<file path="config.mk">
export PLATFORM = ihp-sg13g2
export DESIGN_NAME = bit_subtractor_serial
export DESIGN_NICKNAME = d
export VERILOG_FILES = /design/src/rtl/bit_subtractor_serial.sv
export SDC_FILE = /design/constraint.sdc
export NUM_CORES = 1
export LEC_CHECK = 0
export BUFFER_PORTS_ARGS = -buffer_cell sg13g2_buf_2
export CAP_MARGIN = 20
export CORE_UTILIZATION = 44
export CTS_BUF_LIST = sg13g2_buf_4 sg13g2_buf_8
export CTS_CLUSTER_SIZE = 6
export DETAILED_ROUTE_END_ITERATION = 12
export PLACE_DENSITY = 0.66
export SLEW_MARGIN = 0
export SYNTH_ARGS = -nofsm -noshare
export SYNTH_HDL_FRONTEND = slang
export SYNTH_SLANG_ARGS = --single-unit
</file>
<file path="constraint.sdc">
create_clock -name i_clk -period 0.95 [get_ports i_clk]
set_input_delay 0.19 -clock i_clk [delete_from_list [all_inputs] [get_ports i_clk]]
set_output_delay 0.19 -clock i_clk [all_outputs]
set_load 0.05 [all_outputs]
</file>
<file path="src/rtl/bit_subtractor_serial.sv">
// bit_subtractor_serial
//   Bit-serial 4-bit subtractor for the switch/LED board. A debounced press of
//   the push button computes A - B, LSB first, with one bit per clock and a
//   registered borrow. The result stays on the LEDs until the next operation
//   completes.
//
//   State table
//     state   | meaning
//     S_IDLE  | waiting for a debounced start pulse
//     S_LOAD  | capture operands from i_switch, clear borrow/bit_cnt/res
//     S_SHIFT | one difference bit per cycle, 4 cycles total
//     S_DONE  | publish difference, borrow-out and valid to the LED registers
//
//   Ports
//     i_clk      : system clock, rising edge
//     i_rst_n    : synchronous active-low reset
//     i_switch   : A = i_switch[3:0], B = i_switch[7:4] (sampled in S_LOAD only)
//     i_push_btn : raw asynchronous start button, active-high
//     o_led      : [3:0] difference, [4] busy, [5] borrow-out, [6] valid, [7] 0
module bit_subtractor_serial #(
   parameter int DB_COUNT = 250000
) (
   input  logic       i_clk,
   input  logic       i_rst_n,
   input  logic [7:0] i_switch,
   input  logic       i_push_btn,
   output logic [7:0] o_led
);

   localparam int CW = (DB_COUNT > 2) ? $clog2(DB_COUNT) : 1;
   localparam logic [CW-1:0] DB_LAST = CW'(DB_COUNT - 1);

   typedef enum logic [1:0] {
      S_IDLE  = 2'd0,
      S_LOAD  = 2'd1,
      S_SHIFT = 2'd2,
      S_DONE  = 2'd3
   } state_t;

   logic          r_sync1;
   logic          r_btn_s;
   logic          r_btn_db;
   logic          r_btn_db_d;
   logic [CW-1:0] r_db_cnt;
   logic          w_start;

   state_t        r_state;
   state_t        w_state_nxt;
   logic          w_busy;
   logic          w_load;
   logic          w_shift;
   logic          w_done;

   logic [3:0]    r_a_sh;
   logic [3:0]    r_b_sh;
   logic          r_borrow;
   logic [1:0]    r_bit_cnt;
   logic [3:0]    r_res;
   logic [3:0]    r_diff;
   logic          r_borrow_out;
   logic          r_valid;
   logic          w_d;
   logic          w_borrow_nxt;

   // Button path: 2-flop synchronizer, then a counter that must see the
   // synchronized level differ for DB_COUNT consecutive cycles before the
   // debounced level follows it.
   always_ff @(posedge i_clk) begin
      if (!i_rst_n) begin
         r_sync1    <= 1'b0;
         r_btn_s    <= 1'b0;
         r_btn_db   <= 1'b0;
         r_btn_db_d <= 1'b0;
         r_db_cnt   <= '0;
      end else begin
         r_sync1    <= i_push_btn;
         r_btn_s    <= r_sync1;
         r_btn_db_d <= r_btn_db;
         if (r_btn_s == r_btn_db) begin
            r_db_cnt <= '0;
         end else if (r_db_cnt == DB_LAST) begin
            r_btn_db <= r_btn_s;
            r_db_cnt <= '0;
         end else begin
            r_db_cnt <= r_db_cnt + 1'b1;
         end
      end
   end

   // Rising edge of the debounced level; high in the first cycle btn_db is 1.
   assign w_start = r_btn_db & ~r_btn_db_d;

   always_ff @(posedge i_clk) begin
      if (!i_rst_n) begin
         r_state <= S_IDLE;
      end else begin
         r_state <= w_state_nxt;
      end
   end

   always_comb begin
      w_state_nxt = r_state;
      case (r_state)
         S_IDLE:  if (w_start) w_state_nxt = S_LOAD;
         S_LOAD:  w_state_nxt = S_SHIFT;
         S_SHIFT: if (r_bit_cnt == 2'd3) w_state_nxt = S_DONE;
         S_DONE:  w_state_nxt = S_IDLE;
         default: w_state_nxt = S_IDLE;
      endcase
   end

   always_comb begin
      w_busy  = (r_state != S_IDLE);
      w_load  = (r_state == S_LOAD);
      w_shift = (r_state == S_SHIFT);
      w_done  = (r_state == S_DONE);
   end

   // One full-subtractor stage applied to the LSBs of the shift registers.
   assign w_d          = r_a_sh[0] ^ r_b_sh[0] ^ r_borrow;
   assign w_borrow_nxt = (~r_a_sh[0] & r_b_sh[0]) |
                         (~(r_a_sh[0] ^ r_b_sh[0]) & r_borrow);

   always_ff @(posedge i_clk) begin
      if (!i_rst_n) begin
         r_a_sh       <= '0;
         r_b_sh       <= '0;
         r_borrow     <= 1'b0;
         r_bit_cnt    <= '0;
         r_res        <= '0;
         r_diff       <= '0;
         r_borrow_out <= 1'b0;
         r_valid      <= 1'b0;
      end else begin
         if (w_load) begin
            r_a_sh    <= i_switch[3:0];
            r_b_sh    <= i_switch[7:4];
            r_borrow  <= 1'b0;
            r_bit_cnt <= '0;
            r_res     <= '0;
         end
         if (w_shift) begin
            r_res     <= {w_d, r_res[3:1]};
            r_a_sh    <= {1'b0, r_a_sh[3:1]};
            r_b_sh    <= {1'b0, r_b_sh[3:1]};
            r_borrow  <= w_borrow_nxt;
            r_bit_cnt <= r_bit_cnt + 1'b1;
         end
         if (w_done) begin
            r_diff       <= r_res;
            r_borrow_out <= r_borrow;
            r_valid      <= 1'b1;
         end
      end
   end

   assign o_led = {1'b0, r_valid, r_borrow_out, w_busy, r_diff};

endmodule

</file>
==> results of run 1 <==
==> logic make-up after synthesis <==
| kind of cell | count (synthesis) |
|---|---|
| buffers and inverters | 27 |
| xor gates and xnor gates | 20 |
| and+or+nand+nor | 108 |
| muxes | 5 |
| AOI/OAI and AO/OA | 45 |
| other | 2 |
| DFF | 45 |
==> what timing repair did <==
item                       in CTS  in global routing
resized for setup              19                 13
gates cloned                    0                  0
pin swaps                       6                 11
setup buffers                   4                  6
setup endpoints to repair      19                 19
==> cell usage after synthesis (all sizes together) <==
master,n
tielo,1
a221oi,1
a21oi,21
dfrbpq,45
buf,19
and4,1
nand3b,3
and3,1
tiehi,1
or4,1
nand4,5
nor2,24
nand2b,4
o21ai,20
a22oi,1
or3,1
and2,18
inv,8
nor3,3
xor2,4
a21o,2
or2,1
nand3,7
mux2,5
nand2,24
nor2b,10
xnor2,16
nor4,5
==> power by group <==
| part | internal [mW] | switching (mW) |
|---|---|---|
| registers | 2.56 | 0.00124 |
| logic | 0.0250 | 0.0468 |
| clock network | 0.371 | 0.429 |
| total | 2.96 | 0.477 |
==> registers in the layout, indices dropped and copies added, names as in the netlist <==
| register | cells |
|---|---|
| r_state | 2 |
| r_bit_cnt | 2 |
| r_a_sh | 4 |
| r_btn_db_d | 1 |
| r_diff | 4 |
| r_res | 4 |
| r_db_cnt | 18 |
| r_b_sh | 4 |
| r_btn_db | 1 |
| r_borrow_out | 1 |
| r_sync1 | 1 |
| r_valid | 1 |
| r_borrow | 1 |
| r_btn_s | 1 |
==> final cells by class <==
class,instances,area (um^2)
Fill cell,505,3920
Sequential cell,45,2220
Multi-Input combinational cell,178,1840
Timing Repair Buffer,71,637
Tie cell,46,334
Clock buffer,9,131
Inverter,8,43.5
Clock inverter,7,38.1
==> per-layer routing <==
layer	GRT usage [%]	vias to the layer above	part of all wire, %
Metal5	0	-	0
Metal4	0	0	1.4
Metal3	7.73	21	41
Metal2	13.2	731	57
Metal1	-	1043	-
==> worst register-to-register path: stages, from the launching register on <==
cell and delay (ns):
dfrbpq_2 0.21, nand4_1 0.13, buf_2 0.12, or4_1 0.22, or3_1 0.14, a21oi_1 0.07
==> through the flow <==
step	power, mW	setup TNS [ns]	setup slack (ns)	cell area (um^2)	hold slack (ns)
6_report	3.43	-0.895	-0.0664	5250	0.112
5_1_grt	3.55	-1.78	-0.113	5250	0.0877
4_1_cts	3.46	-0.812	-0.0641	5130	0.102
3_5_place_dp	2.66	-1.26	-0.122	4850	0.254
3_3_place_gp	2.66	-0.881	-0.0725	4850	0.251
2_1_floorplan	2.64	-0.367	-0.0358	4510	0.249
==> worst min-delay path by stage <==
stage	start	endpoint	slack [ns]	cells after the start
floorplan	r_sync1	r_btn_s	0.25	1
global placement	r_sync1	r_btn_s	0.25	1
detailed placement	r_sync1	r_btn_s	0.25	1
CTS	i_push_btn	r_sync1	0.10	2
global route	i_push_btn	r_sync1	0.09	2
finish	i_push_btn	r_sync1	0.11	2
==> metrics, run 1 <==
status finished with violations; failing checks negative setup slack; Ys Warns 1; RR Endpoint r_db_cnt[16]; CP Depth 5; min cycle time layout approximately 1.0 ns; Clock Skews roughly 0.0066 ns; drt pass-1 iters 4; Inserted Clock Buffers 9; Synth Instances roughly 250; top cells by area, synth dfrbpq_1 53%, xnor2_1 5.6%, a21oi_1 4.6%, o21ai_1 4.3%, nand2_1 4.2%; Max Fclk ~980 MHz; CTS Hold Bufs 0; Setup crit start kind flip-flop; most frequent cells in the layout 45 x tiehi, 39 x buf_1, 34 x dfrbpq_1; Via density around 4.9; setup ws final -0.0664 ns; worst r2r src r_db_cnt[7]; GRT Resource Usage Total 5.05%; final core occ between 50% and 60%; post-synthesis simple-gate area fraction 22.6%; Setup violations, final 17; # nets final 370; Die Span Y approximately 130 um; CP max-delay cell or4_1; Metal3 Routed Length 2.57 mm; XOR/XNOR Fraction of Synth Area slightly below 7%; Vias between 1,500 and 2,000; Port Buf Inserts 17; Synth cell types 32; Core ar. ~9200 um^2; capturing element type of the critical path flip-flop; worst hold path type primary input to flip-flop; die area 17,500 um^2; slew margin rel. slightly above 90%; Pins Over Slew Limit 0; Req. time, crit path between 1 and 1.5 ns; DR WL Metal4 roughly 88 um; Ports 19; largest net degree at the start of global routing 9; RSZ-0062 raised after global routing true; Worst Path Arrival between 1 and 1.5 ns; Top delay family on crit path simple AND/OR/NAND/NOR gates; CTS sink cnt 45; GP Congestion ~0.45; Metal2 WL 3.56 mm; Std-Cell Rows 25; initial antenna violation count 0; CP bufs+invs 1; Max Cap Viol 0; Overflow after GRT 0; Clock Tree Buf Depth 2; most common cell after layout, fill and taps aside tiehi; Setup Crit Path Kind flip-flop to flip-flop; slew at the pin with the worst max-slew slack about 0.19 ns; post-synthesis compound-gate area fraction 10.1%; CP Cell Sequence nand4_1 -> buf_2 -> or4_1 -> or3_1 -> a21oi_1; ratio of cells with drive above 1 in the final layout a little under a fifth; Diodes inserted 0; R2R cell count 5; CTS tree built; CTS clk-pin slew, worst paths around 0.05 ns; die width between 100 and 150 um; Yosys top cell by area dfrbpq_1; Area Growth Syn to Fin 25.6%; Post-DP HPWL about 4.5 mm; worst setup path start r_db_cnt[7]; post-synthesis mux area share under 10%; delay of the slowest cell on the worst path approximately 0.22 ns; Final ANT Viol Nets 0; Worst R2R Setup Slack -0.07 ns; synthesis-stage register bit count between 40 and 50; Mean Syn Cell Area between 15 and 20 um^2; period utilization 107%; Worst-Skew Late Latency between 0.2 and 0.25 ns; VDD IR-drop max between 7 and 8 mV; Clock Root Buffer buf_4; DRC violations left 0; pwr dens between 600 and 700 nW/um^2; Netlist Area Pre-Place 4180 um^2; max-fanout violation count 0; final hold violation count 0; Synth top area share a little over half; largest family of logic cells by synthesized area simple AND/OR/NAND/NOR gates; Placed Instances 339; fin cells 364; number of global-route vias before repair ~1,800; Worst Setup EP r_db_cnt[16]; LEAKAGE 264 nW; H-Tree Depth 3; Starting Density between 40% and 50%; final wirelength just over 6 mm; drt wl/cell ~17 um; first-pass GRT wire length 10.1 mm; tapcell count 0; crit-path max FO 4; register area share after synthesis between 50% and 60%; DR iter-0 viols between 50 and 60
Note: power is estimated with default switching activity, not from simulation.
==> inputs of run 2 (changes only) <==
ABC_AREA = 1   (was not set)
==> run 2 against run 1 <==
The run still ends with negative setup slack unresolved; sequential power increased by 2%; synthesized cell count decreased by 9.5%; clock-buffer cell count unchanged; power increased by 3.9%; cell count decreased by 3.3%; synthesized area decreased by 11%.
==> metrics, run 2 <==
Core ar. 7930 um^2; Port Buf Inserts 17; CP bufs+invs 1; FILL cells 442; slew margin rel. between 90 and 100%; drt wl/cell 15.9 um; CP Depth 10; Worst-Skew Late Latency approximately 0.22 ns; worst r2r src r_db_cnt[0]; Worst Hold Slack around 0.12 ns; Diodes inserted 0; CP Cell Sequence nand2_2 -> nor3_2 -> nand4_1 -> nor3_2 -> nand4_1 -> nor3_2 -> buf_2 -> nand2_2 -> nand2_1 -> a21oi_2; Worst R2R Setup Slack -0.45 ns; global route hottest layer Metal2; Ports 19; delay of the slowest cell on the worst path 0.19 ns; Clock Skews 0.00642 ns; Synth Instances roughly 230; Netlist Area Pre-Place 3700 um^2; Placed Instances approximately 330; final hold violation count 0; H-Tree Depth 3; status finished with violations; worst hold path type primary input to flip-flop; VDD IR-drop max between 6 and 7 mV; Metal2 GRT Util about 12%; failing checks negative setup slack; most frequent cells in the layout 49 x buf_1, 45 x tiehi, 43 x dfrbpq_1; Final ANT Viol Nets 0; # nets final approximately 360; Commonest cells post-synth 45 x dfrbpq_1, 37 x inv_1, 32 x nor2_1; CTS tree built; Vias between 1,500 and 2,000; Clock Root Buffer buf_4; Ys Warns 1; Yosys top cell by area dfrbpq_1; DR iter-0 viols 36; Post-synth top flop dfrbpq_1; die area 16,000 um^2; max reg flops 18; Metal4 Use GR 0%; Largest Register r_db_cnt; Synth cell types 24; Starting Density between 40% and 50%; initial antenna violation count 0; most numerous cell in the Yosys netlist dfrbpq_1; final setup TNS -3.54 ns; Overflow after GRT 0; CTS clk-pin slew, worst paths roughly 0.05 ns; Setup violations, final 19; Req. time, crit path 1.06 ns; max-fanout violation count 0; RR Endpoint r_db_cnt[15]; slew at the pin with the worst max-slew slack 0.170 ns; Pins Over Slew Limit 0; R2R cell count 10; fin cells 352; largest net degree at the start of global routing 9; Post-DP HPWL roughly 4 mm; Via density between 4 and 5; Multi-input gate area approximately 1300 um^2; Register Area 2210 um^2; min cycle time layout 1.40 ns; capturing element type of the critical path flip-flop; GRT Resource Usage Total under 10%; synthesis-stage register bit count 45; crit-path max FO 4; DP Area 4490 um^2; Max Fclk between 700 and 800 MHz; tapcell count 0; pwr dens between 700 and 800 nW/um^2; dpl ws -0.378 ns; most common cell after layout, fill and taps aside buf_1; die width about 130 um; Setup Crit Path Kind flip-flop to flip-flop; ratio of cells with drive above 1 in the final layout 19.9%; first-pass GRT wire length 8.78 mm; Setup crit start kind flip-flop; cell area after layout 4850 um^2; number of global-route vias before repair roughly 1,700; Worst Setup EP r_db_cnt[15]; Metal3 Usage GRT approximately 7.5%; setup ws final -0.454 ns; CP max-delay cell dfrbpq_2; Max Cap Viol 0; Synth top area share about three fifths; Mean Syn Cell Area between 15 and 20 um^2; DRC violations left 0; Clock Tree Buf Depth 2; worst setup path start r_db_cnt[0]; Die Span Y between 100 and 150 um; Inserted Clock Buffers 9; Top delay family on crit path simple AND/OR/NAND/NOR gates; Worst Path Arrival about 1.5 ns; top cells by area, synth dfrbpq_1 60%, nor2_1 6.3%, inv_1 5.4%, a21oi_1 4.4%, nand2_1 3.9%; RSZ-0062 raised after global routing true; GP Congestion 0.454; final wirelength roughly 5.6 mm; drt pass-1 iters 4; LEAKAGE between 200 and 250 nW; Area Growth Syn to Fin 31.1%; Crit path top cell by count nor3_2; CTS sink cnt 45; register area share after synthesis roughly 60%; period utilization 148%; Std-Cell Rows 23
-- run 2: changes by cell type in the layout (fill, tap and decap cells not counted), moves of 6 or more --
cell	change
nor3_1	+6
nor2_1	+13
nand2_1	-8
dfrbpq_2	-9
dfrbpq_1	+9
and2_1	-17
buf_1	+10
xnor2_1	-15
nor3_2	+9
inv_1	+20
o21ai_1	-7
-- run 2: stage by stage --
stage | power, mW | util [%]
floorplan | 2.76 | -
global placement | 2.82 | 56.6
detailed placement | 2.82 | 56.6
CTS | 3.58 | 58.9
global route | 3.69 | 61.1
finish | 3.57 | 61.1
-- run 2: power breakdown --
part	switching, mW	internal (mW)	total (mW)
combinational	0.118	0.0716	0.190
sequential	0.0130	2.60	2.62
clock	0.405	0.358	0.762
-- run 2: repair_timing --
action | in CTS | in global routing
setup buffers | 2 | 11
hold buffers | 0 | 0
endpoints found under the setup margin | 19 | 29
pin swaps | 0 | 8
gates resized for setup | 5 | 30
-- run 2: layer usage --
metal,up-vias,wire length (um)
Metal5,-,0
Metal1,974,-
Metal4,0,73
Metal2,672,3330
Metal3,14,2200
-- run 2: logic make-up (layout without fill, tap and decap cells) --
family,Yosys count,after routing,synth area share [%]
buffers and inverters,48,128,7.61
and+or+nand+nor,90,90,20.7
xor gates and xnor gates,1,1,0.393
DFF,45,45,59.6
other,2,46,0.393
AOI/OAI and AO/OA,42,42,11.3
-- run 2: tightest hold or removal path, stage by stage --
cell and delay, ns:
buf_2 0.06, nand2_1 0.03, inv_1 0.02
-- run 2: how the worst min path moves through the flow --
stage,start,end,cells past startpoint,slack (ns)
after floorplan,r_sync1,r_btn_s,2,0.24
after global placement,r_sync1,r_btn_s,2,0.25
after detailed placement,r_sync1,r_btn_s,2,0.25
after CTS,i_push_btn,r_sync1,3,0.10
after global routing,i_push_btn,r_sync1,3,0.1
final,i_push_btn,r_sync1,3,0.12
-- run 2: cell type report --
cell class	instances	share of cell area (%)
multi-input cells	133	26.7
repair buffers	79	13.5
flip-flops and latches	45	45.5
tie cells	46	6.89
inverters	37	4.34
clock buffers	9	2.69
clock inverters	3	0.337
